`src/rtl/vga_image_scanner.sv`:
```
// VGA 640x480@60 scan/timing stage: reads a 2x-upscaled image window from a
// 1-cycle-latency buffer and emits sync, data-enable and RGB aligned to the data.
module vga_image_scanner #(
    parameter int          H_ACTIVE = 640,
    parameter int          H_FP     = 16,
    parameter int          H_SYNC   = 96,
    parameter int          H_BP     = 48,
    parameter int          V_ACTIVE = 480,
    parameter int          V_FP     = 10,
    parameter int          V_SYNC   = 2,
    parameter int          V_BP     = 33,
    parameter int          X0       = 192,
    parameter int          Y0       = 112,
    parameter int          IMG_DIM  = 128,
    parameter logic [11:0] BORDER   = 12'h000
) (
    input  logic        clk,
    input  logic        reset,
    output logic [6:0]  row,
    output logic [6:0]  col,
    output logic        oe,
    input  logic [11:0] rgb_in,
    output logic        vga_hsync,
    output logic        vga_vsync,
    output logic        vga_de,
    output logic [11:0] vga_rgb,
    output logic        frame_start
);
    localparam logic [9:0] H_LAST = 10'(H_ACTIVE + H_FP + H_SYNC + H_BP - 1);
    localparam logic [9:0] V_LAST = 10'(V_ACTIVE + V_FP + V_SYNC + V_BP - 1);
    localparam logic [9:0] H_ACT  = 10'(H_ACTIVE);
    localparam logic [9:0] V_ACT  = 10'(V_ACTIVE);
    localparam logic [9:0] HS_S   = 10'(H_ACTIVE + H_FP);
    localparam logic [9:0] HS_E   = 10'(H_ACTIVE + H_FP + H_SYNC);
    localparam logic [9:0] VS_S   = 10'(V_ACTIVE + V_FP);
    localparam logic [9:0] VS_E   = 10'(V_ACTIVE + V_FP + V_SYNC);
    localparam logic [9:0] WX0    = 10'(X0);
    localparam logic [9:0] WX1    = 10'(X0 + 2 * IMG_DIM);
    localparam logic [9:0] WY0    = 10'(Y0);
    localparam logic [9:0] WY1    = 10'(Y0 + 2 * IMG_DIM);

    typedef struct packed {
        logic de;
        logic hs;
        logic vs;
        logic img;
    } tmg_t;

    localparam tmg_t TMG_IDLE = '{de: 1'b0, hs: 1'b1, vs: 1'b1, img: 1'b0};

    logic [9:0]  h_q, h_d, v_q, v_d;
    logic [9:0]  hx, vy;
    logic        in_img, fs_d, fs_q;
    tmg_t        tmg_raw, tmg_d1_q;
    logic        hsync_q, vsync_q, de_q;
    logic [11:0] rgb_d, rgb_q;
    logic        unused_bits;

    always_comb begin
        h_d = h_q + 10'd1;
        v_d = v_q;
        if (h_q == H_LAST) begin
            h_d = '0;
            v_d = (v_q == V_LAST) ? 10'd0 : v_q + 10'd1;
        end
    end

    // Buffer address: window-relative position halved gives the 2x upscale.
    assign in_img = (h_q >= WX0) && (h_q < WX1) && (v_q >= WY0) && (v_q < WY1);
    assign hx     = h_q - WX0;
    assign vy     = v_q - WY0;
    assign oe     = in_img;
    assign col    = in_img ? hx[7:1] : 7'd0;
    assign row    = in_img ? vy[7:1] : 7'd0;
    assign unused_bits = ^{hx[9:8], hx[0], vy[9:8], vy[0]};

    assign tmg_raw.de  = (h_q < H_ACT) && (v_q < V_ACT);
    assign tmg_raw.hs  = !((h_q >= HS_S) && (h_q < HS_E));
    assign tmg_raw.vs  = !((v_q >= VS_S) && (v_q < VS_E));
    assign tmg_raw.img = in_img;
    assign fs_d        = (h_q == H_LAST) && (v_q == V_LAST);

    // Stage 2 merges buffer data, which lands alongside the stage-1 timing bits.
    always_comb begin
        rgb_d = 12'h000;
        if (tmg_d1_q.img)     rgb_d = rgb_in;
        else if (tmg_d1_q.de) rgb_d = BORDER;
    end

    always_ff @(posedge clk) begin
        if (reset) begin
            h_q      <= '0;
            v_q      <= '0;
            tmg_d1_q <= TMG_IDLE;
            hsync_q  <= 1'b1;
            vsync_q  <= 1'b1;
            de_q     <= 1'b0;
            rgb_q    <= '0;
            fs_q     <= 1'b0;
        end else begin
            h_q      <= h_d;
            v_q      <= v_d;
            tmg_d1_q <= tmg_raw;
            hsync_q  <= tmg_d1_q.hs;
            vsync_q  <= tmg_d1_q.vs;
            de_q     <= tmg_d1_q.de;
            rgb_q    <= rgb_d;
            fs_q     <= fs_d;
        end
    end

    assign vga_hsync   = hsync_q;
    assign vga_vsync   = vsync_q;
    assign vga_de      = de_q;
    assign vga_rgb     = rgb_q;
    assign frame_start = fs_q;
endmodule
```
`config.mk`:
```
export PLATFORM = ihp-sg13g2
export DESIGN_NAME = vga_image_scanner
export DESIGN_NICKNAME = d
export VERILOG_FILES = /design/src/rtl/vga_image_scanner.sv
export SDC_FILE = /design/constraint.sdc
export NUM_CORES = 1
export LEC_CHECK = 0
export BUFFER_PORTS_ARGS = -buffer_cell sg13g2_buf_1
export CAP_MARGIN = 20
export CORE_MARGIN = 20
export CORE_UTILIZATION = 24
export DETAILED_ROUTE_END_ITERATION = 16
export SETUP_SLACK_MARGIN = 0.2
export SYNTH_ARGS = -nofsm -noshare
export SYNTH_HDL_FRONTEND = slang
export SYNTH_SLANG_ARGS = --single-unit
```
`constraint.sdc`:
```
create_clock -name clk -period 1.86 [get_ports clk]
set_clock_uncertainty 0.15 [all_clocks]
set_input_delay 0 -clock clk [delete_from_list [all_inputs] [get_ports clk]]
set_output_delay 0 -clock clk [all_outputs]
set_load 0.02 [all_outputs]
```
Word-level counts from Yosys, hierarchy flattened
Index checks and enable logic that the tools add are counted.
W data, S select, Z words.

storage, ports and cells
  register bits after elaboration = 40
  input bits = 14
  output and inout bits = 31

cells by class
  $add $sub $neg = 4
  magnitude comparators = 10
  equality and inequality tests = 2
  muxes and demuxes = 3
  bitwise gates (word level) = 1
  reduce and logical (&&, ||, !) cells = 11

operators by type and width
  kind                     number
  $lt A10 B9 Y1 const B    4
  $add A10 B1 Y10 const B  2
  $eq A10 B10 Y1 const B   2
  $lt A10 B10 Y1 const B   2
  $mux W7                  2
  $ge A10 B10 Y1 const B   1
  $ge A10 B7 Y1 const B    1
  $ge A10 B8 Y1 const B    1
  $ge A10 B9 Y1 const B    1
  $mux W10                 1
  $sub A8 B7 Y8 const B    1
  $sub A8 B8 Y8 const B    1
  $logic_and A1 B1 Y1      7
  $reduce_or A2 Y1         2
  $logic_not A1 Y1         2
  $not A1 Y1               1

Longest topological paths before layout
Gate-level depths: netlist of the first run.

  depth after elaboration = 5
  depth in mapped cells = 6
  depth with buffers taken out = 6

Worst setup path before layout of the first run
No wires, ideal clock.

  path type = register to register
  start = reg h_q[6]
  end = reg v_q[9]
  library setup time = 0.126 ns
  data arrival time = 0.921 ns
  path slack = 0.664 ns
  stages on the path, launching flop included = 7
  buffers on the path = 1
  clock period less this slack = 1.196 ns
  cell sequence = dfrbpq_1 buf_8 nor2_2 and4_2 nand4_1 or3_1 a21oi_1

on the way
  cells in the longest elaborated chain, start to end = 1

ends and longest elaborated chain
  item                      line  text
  start: declaration        51    logic [9:0] h_q, h_d, v_q, v_d;
  start signal: assignment  92    h_q <= '0;
  start signal: assignment  101   h_q <= h_d;
  $eq A10 B10 Y1            62    if (h_q == H_LAST) begin
  end signal: assignment    102   v_q <= v_d;
  end: declaration          51

No other way between the ends.
A chain may end at the register's enable or synchronous reset.

Worst setup path in the final report of the first run
  start = reg v_q[6]
  end = out row[4]

on the way
  cells in the longest elaborated chain, start to end = 4
  elaborated cells on any way between the ends = 5

ends and longest elaborated chain
  item                   line  text
  $ge A10 B7 Y1          69    assign in_img = (h_q >= WX0) && (h_q < WX1) && (v_q >= WY0) && (v_q < WY1);
  $logic_and A1 B1 Y1    69
  $logic_and A1 B1 Y1 *  69
  $mux W7 *              74    assign row = in_img ? vy[7:1] : 7'd0;
  end: declaration       19    output logic [6:0] row,

Every way passes the cells marked *; elsewhere a longest branch is shown, timed or not.

==> results of run 1 <==
==> timing repair <==
action | CTS | global route
resized for setup | 0 | 5
hold buffers | 19 | 0
hold endpoints to repair | 17 | 0
setup endpoints to repair | 0 | 12
==> sequential cells by signal (all words and copies together) (netlist names) <==
name / count
frame_start: 1
h_q: 10
tmg_d1_q: 4
v_q: 10
vga_de: 1
vga_hsync: 1
vga_rgb: 12
vga_vsync: 1
==> per-stage QoR <==
stage / std cells / worst slack (ns) / area, um^2 / total power [mW]
after floorplan: 218 / 0.6636 / 3598 / 1.191
after global placement: 261 / 0.5195 / 3894 / 1.202
after detailed placement: 261 / 0.5140 / 3894 / 1.203
after CTS: 289 / 0.2442 / 4335 / 1.592
after global routing: 289 / 0.1889 / 4344 / 1.622
final: 289 / 0.3078 / 4344 / 1.570
==> power by group <==
| part | internal [mW] | switching [mW] | total (mW) |
|---|---|---|---|
| combinational | 0.0240 | 0.0217 | 0.0457 |
| clock | 0.177 | 0.185 | 0.363 |
| sequential | 1.16 | 0.00474 | 1.16 |
==> final cells by class <==
class / count / area (um^2)
Clock buffer: 9 / 130.6
Fill cell: 889 / 8938
Inverter: 6 / 34.47
Multi-Input combinational cell: 126 / 1256
Sequential cell: 40 / 1963
Tie cell: 40 / 290.3
Timing Repair Buffer: 68 / 669.5
==> cells by family (layout without fill, tap and decap cells) <==
| kind of cell | count (synthesis) | count (layout) | synth area share [%] |
|---|---|---|---|
| and+or+nand+nor | 97 | 97 | 26.05 |
| DFF | 40 | 40 | 59.11 |
| xor gates and xnor gates | 23 | 23 | 10.07 |
| buffers and inverters | 12 | 83 | 2.791 |
| AOI/OAI and AO/OA | 6 | 6 | 1.752 |
| other | 1 | 40 | 0.2189 |
==> worst register-to-register path, stage delays in order (launching register included) <==
cell      delay, ns
dfrbpq_1       0.24
nand2_1        0.13
nor2_2         0.19
nand4_1        0.26
or3_1          0.20
a21oi_1        0.07
==> cells in the final DEF (no fill, tap or decap), types with 2 or more instances in the layout <==
cell type and count:
dfrbpq_2 2, nor2_2 2, a21oi_1 3, nor2_1 33
buf_2 2, tiehi 40, nand3_1 7, dlygate4sd3_1 19
nor2b_1 3, nor3_1 5, nand2b_1 3, or2_1 5
buf_1 47, dfrbpq_1 38, nor4_1 5, xnor2_1 15
inv_1 5, o21ai_1 2, nand4_1 7, and2_1 18
xor2_1 8, buf_4 9, nand2_1 4
==> routing by layer <==
layer / global-route usage [%] / part of all wire, % / vias up
Metal1: - / - / 799
Metal2: 9.203 / 55 / 586
Metal3: 5.672 / 44 / 11
Metal4: 0 / 1.1 / 0
Metal5: 0 / 0 / -
==> final timing paths <==
check,endpoint,slack [ns],cells past startpoint
max,row[4],0.31,7
min reg2reg,vga_de$_SDFF_PP0_,0.12,1
max reg2reg,v_q[9]$_SDFFE_PP0P_,0.49,5
min,vga_de$_SDFF_PP0_,0.12,1
==> results.md, run 1 <==
Outcome:
- The flow ran to the end, and the final reports show no timing, DRC or antenna violations.

Pwr:
- The leakage power is 571.2 nW.
- In this run the power density over the cells is 361.4 nW/um^2.
- The peak supply drop is 2758 uV.

STA:
- The worst hold slack after final layout is 0.1166 ns.
- For the final routed database, the setup TNS stands at 0 ns.
- Setup violations remaining at the end of the flow were counted as 0.
- The final hold violation count is 0.
- The number of max-fanout violations in the final report is 0.
- The headroom to the max-slew limit is 89.89%.
- Setup repair after global routing could not meet its margin everywhere.
- The maximum frequency from static timing analysis is 644.2 MHz.
- The max-slew violation count came to 0.
- At the pin with the least slew margin, the transition time is 0.2535 ns.
- The time the worst path needs with I/O delays and setup is 1.552 ns.
- The final worst-path cycle share is 83.45%.

CTS:
- The clock drives 40 sinks.
- The TritonCTS clock tree is done.
- The cell at the root of the clock tree is buf_4.
- The deepest clock path buffer count is 2.
- The clock-pin transition on the worst setup and hold timing paths is 0.04 ns.
- At the later pin of the worst-skew pair, clock insertion delay measures 0.23 ns.
- In this run the post-CTS setup repair buffer count came out at 0.
- The H-tree was split into 3 levels.
- The number of CTS-inserted buffers is 9.

Yosys:
- The share of the Yosys chip area taken by registers is 59.11%.
- The predominant post-synthesis flop cell is dfrbpq_1.
- The cell type with the largest total area after synthesis is dfrbpq_1.
- The total standard cell area after synthesis is 3315 um^2.
- The post-synthesis area per instance is 18.52 um^2.
- Yosys attributes the largest share of cell area to dfrbpq_1 59%, nor2_1 7.2%, xnor2_1 6.6%, and2_1 4.9%, xor2_1 3.5%.
- After synthesis, the most frequently instantiated cells are 40 x dfrbpq_1, 33 x nor2_1, 18 x and2_1.
- The synthesized design devotes to its leading area cell type 59.11% of total area.
- The cell with the most instances after synthesis is dfrbpq_1.
- The count of mapped cells out of synthesis is 179.
- The total number of yosys warnings is 1.
- Counting flops and latches in the post-synthesis netlist gives 40.
- The number of unique standard cell types used by synthesis is 26.

Cells and area:
- The share of post-route cells with drive strength above 1 is 5.882%.
- The repair_antennas step left the layout with diodes totalling 0.
- The end-of-flow core utilization is 32.70%.
- The net count of the finished layout is 305.
- Compared with the post-synthesis result, the final layout area differs by 31.03%.

Floorplanning:
- The die is 157.5 um tall.
- The area of the core is 13280 um^2.
- The area of the die is 24810 um^2.
- The cell row count is 30.
- Tap insertion was completed with 0 tapcells.
- The I/O pin total is 45.
- For this configuration, the core starts out at a cell density of 24.96%.
- The horizontal extent of the die is 157.5 um.

Setup path:
- The number of buffers and inverters on the critical path is 2.
- In this design, the stage delay of the slowest critical-path cell is 0.24 ns.
- For this design, the slowest cell found on the critical path is dfrbpq_1.
- For the worst setup path, the data required time is 1.71 ns.
- The timing startpoint of the critical path is v_q[6]$_SDFFE_PP0P_.
- The cell seen most often among critical-path stages is nor2_1.
- STA classifies the critical path endpoint as an output port.
- Among cell families on the critical path, the largest total delay comes from simple AND/OR/NAND/NOR gates.
- In this run the critical register-to-register path is launched from h_q[0]$_SDFF_PP0_.
- At the worst endpoint, the arrival time is 1.40 ns.
- The peak fanout along the critical path is 7.
- The kind of start point of the critical path is a flop.
- The signal on the critical path passes through and3_1, nor2_1, xnor2_1, or4_1, buf_2, nor2_1, buf_1.
- The worst setup path is of the flop to output port kind.

Drt:
- The DRC marker count from the first detailed-route iteration is 49.
- In the routed design, unresolved DRC markers number 0.
- Dividing the detail-routed via count by the number of cells gives 4.830.
- The post-route Metal2 wirelength is 3320 um.
- The detail route stage leaves a number of antenna-violating nets equal to 0.
- The routed design has 6041 um of wire.
- The detailed-route via count is 1396.
- Dividing the detail-routed wire length by the instance count gives 20.90 um.
- Before antenna repair, the detailed router went through 4 iterations.
- The Metal3 wire length is 2655 um.
- The length of routed Metal4 wiring is 65 um.

Run:
- The max capacitance violation total is 0.

Placement:
- At the end of routability-driven placement, the weighted congestion stood at 0.4953.
- The estimated wirelength of the detail-placed design is 4639 um.
- In this run the tool buffered the top-level ports with 44 buffer cells.

GRT:
- The first-pass GRT wire length is 9712 um.
- The initial antenna violation count is 0.
- Summed over all layers, the global routing overflow is 0.
- The via count of the first global-routing pass was 1549.
- The overall routing resource usage is 3.617%.
- Entering global routing, the biggest net connects 9 pins.

Worst hold path:
- The startpoint identified for the worst hold timing path is tmg_d1_q[3]$_SDFF_PP0_.
- The tightest min-delay check is of the flop to flop type.
No activity file was read; power rests on OpenSTA's default activity.
==> run 2, diff against run 1 <==
==> constraint.sdc (replaced) <==
create_clock -name clk -period 1.3 [get_ports clk]
set_clock_uncertainty 0.15 [all_clocks]
set_input_delay 0 -clock clk [delete_from_list [all_inputs] [get_ports clk]]
set_output_delay 0 -clock clk [all_outputs]
set_load 0.02 [all_outputs]
==> run 2 against run 1 <==
Sequential cell count unchanged. Sequential share of layout area down 3.8 points. Total power rose by 48%. Routed wire length grew 11%. Worst setup slack worse by 0.36 ns. Non-clock buffer count rose by 25. The flow now finishes with violations (negative setup slack). Register-to-register slack lost 0.42 ns. Combinational power up 71%. Final cell count grew 11%. Utilization up 3.1 points. Design area grew 9.5%.
==> results.md, run 2 (synthesis results as in run 1) <==
Outcome:
- The run finished, with violations left.
- The final reports fail on negative setup slack.

CTS:
- The number of levels the H-tree was split into is 3 (unchanged).
- The tree is rooted in a buf_4.
- The clock-pin transition on the worst setup and hold timing paths was 0.04 ns (about the same).
- The clock network latency to the later pin of the worst-skew pair is 0.22 ns (about the same).
- The TritonCTS clock tree is done.
- The deepest clock path buffer count is 2 (unchanged).
- The number of clock sinks was 40 (unchanged).
- The number of CTS-inserted buffers is 9 (unchanged).

Drt:
- The Metal3 wire length is 3000 um (+13%).
- The number of remaining DRC errors is 0 (unchanged).
- The number of vias per cell is 4.850 (+0.40%).
- The first-pass detailed-route iteration total came to 4 (unchanged).
- The sum of routed wire length over all layers is 6700 um (+11%).
- The average wire length per cell after detail routing is 20.94 um (+0.16%).
- The post-route Metal2 wirelength came to 3580 um (+7.8%).
- The remaining antenna violation count was 0 (unchanged).
- The DRC marker count from the first detailed-route iteration is 45 (-8.2%).
- The length of routed Metal4 wiring is 118 um (+82%).
- The detailed-route via count was 1552 (+11%).

GRT:
- The maximum number of pins on one net before global-route repair was 9 (unchanged).
- The overall routing resource usage is 3.699% (+0.082 points).
- The initial antenna violation count is 0 (unchanged).
- The leftover overflow at the end of global routing is 0 (unchanged).
- The via count of the first global-routing pass is 1593 (+2.8%).
- The first-pass GRT wire length is 10090 um (+3.9%).

Setup path:
- The peak fanout along the critical path is 6 (-1).
- The combined buffer and inverter count along the critical path is 3 (+1).
- The largest individual stage delay along the critical path comes from the cell dfrbpq_2.
- In this run the critical register-to-register path is launched from h_q[7]$_SDFF_PP0_.
- The worst setup path is captured at an output port.
- The data arrival time of the worst path was 1.20 ns (-0.20 ns).
- The critical path's largest stage delay was 0.19 ns (-0.05 ns).
- The required time at the worst-slack endpoint is 1.15 ns (-0.56 ns).
- In this run the worst setup path begins at v_q[5]$_SDFFE_PP0P_.
- The worst setup path category is flop to output port.
- The family of cells with the greatest summed delay on the critical path is simple AND/OR/NAND/NOR gates.
- STA classifies the critical path startpoint as a flop.
- Walking the worst path, the cells encountered are and3_1, nor2_1, xnor2_1, or4_1, buf_2, inv_4, and2_1, buf_2.
- The cell seen most often among critical-path stages is buf_2.

Floorplanning:
- The area of the core is 13280 um^2 (unchanged).
- The initial cell density of the core was 24.96% (unchanged).
- The horizontal extent of the die is 157.5 um (unchanged).
- The overall die height came to 157.5 um (unchanged).
- The tap cell count was 0 (unchanged).
- The I/O pin total is 45 (unchanged).
- The cell row count is 30 (unchanged).
- The area of the die is 24810 um^2 (unchanged).

STA:
- The max-slew violation count is 0 (unchanged).
- The final hold violation count is 0 (unchanged).
- The maximum frequency from static timing analysis is 739.0 MHz.
- The setup slack after layout came to -0.05319 ns (-0.3610 ns).
- The slew at the pin with the worst max-slew slack is 0.2492 ns (-0.004244 ns).
- For the finished layout, the period the worst path requires is 1.353 ns.
- The number of max-fanout violations in the final report is 0 (unchanged).
- The setup violation total in the final timing report came to 12 (+12).
- Setup repair after global routing could not meet its margin everywhere.
- The headroom to the max-slew limit came to 90.06% (+0.17 points).
- The final worst-path cycle share is 104.1%.

Worst hold path:
- The launch point of the worst hold path is tmg_d1_q[3]$_SDFF_PP0_.
- The min-delay analysis places its worst path in the category flop to flop.

Cells and area:
- The end-of-flow core utilization came to 35.81% (+3.1 points).
- The number of flip-flops under the largest register name came to 12 (unchanged).
- The number of diodes added for antenna fixing is 0 (unchanged).
- The area growth from synthesis to layout is 43.46%.
- The net count reported at finish was 330 (+8.2%).
- In the layout the commonest cells are 63 x buf_1, 40 x tiehi, 35 x dfrbpq_1.
- The most common library cell in the layout ignoring fill and taps is buf_1.
- The share of post-route cells with drive strength above 1 is 20.00% (+14 points).

Placement:
- The estimated wirelength of the detail-placed design is 4899 um (+5.6%).
- The routability congestion estimate from global placement is 0.4678 (-5.6%).
- The count of input and output buffers was 44 (unchanged).
- The worst slack at placement is 0.05950 ns (-0.4545 ns).

Pwr:
- The leakage power is 555.2 nW (-2.8%).
- The power density over the cells is 487.4 nW/um^2 (+35%).
- The peak supply drop is 7765 uV (+180%).

Run:
- The max capacitance violation total is 0 (unchanged).
run 2: cell type report:
cell class | count | area [um^2]
Clock buffer | 15 | 174.2
Fill cell | 856 | 8526
Inverter | 6 | 39.92
Multi-Input combinational cell | 126 | 1364
Sequential cell | 40 | 1969
Tie cell | 40 | 290.3
Timing Repair Buffer | 93 | 918.1
run 2: worst paths after layout:
path                                             to  depth (start not counted)  slack (ns)
worst max-delay path                         col[1]                          8       -0.05
worst min-delay path              vga_de$_SDFF_PP0_                          1        0.11
worst max register to register  v_q[9]$_SDFFE_PP0P_                          7        0.07
worst min register to register    vga_de$_SDFF_PP0_                          1        0.11
run 2: power breakdown:
group	switching, mW	internal (mW)
clock network	0.277	0.305
registers	0.00283	1.65
logic	0.0396	0.0387
run 2: per-stage QoR:
stage | power [mW] | area (um^2) | hold slack, ns | setup TNS (ns) | instances
after global routing | 2.398 | 4756 | 0.1133 | -1.547 | 320
after global placement | 1.725 | 4015 | -0.004311 | 0 | 275
after floorplan | 1.705 | 3620 | -0.06346 | 0 | 218
final | 2.318 | 4756 | 0.1092 | -0.3026 | 320
after CTS | 2.340 | 4630 | 0.1126 | -0.6444 | 317
after detailed placement | 1.725 | 4015 | -0.002553 | 0 | 275
run 2: per-layer routing:
| metal | GRT usage, % | part of all wire (%) |
|---|---|---|
| Metal5 | 0 | 0 |
| Metal2 | 9.016 | 53 |
| Metal4 | 0 | 1.8 |
| Metal3 | 6.104 | 45 |
run 2: timing repair:
item | 4_1_cts | 5_1_grt
setup endpoints to repair | 33 | 33
cloned | 0 | 0
gates resized for setup | 36 | 18
endpoints found under the hold margin | 16 | 0
pin swaps | 17 | 15
hold buffers | 14 | 0
setup buffers | 13 | 3
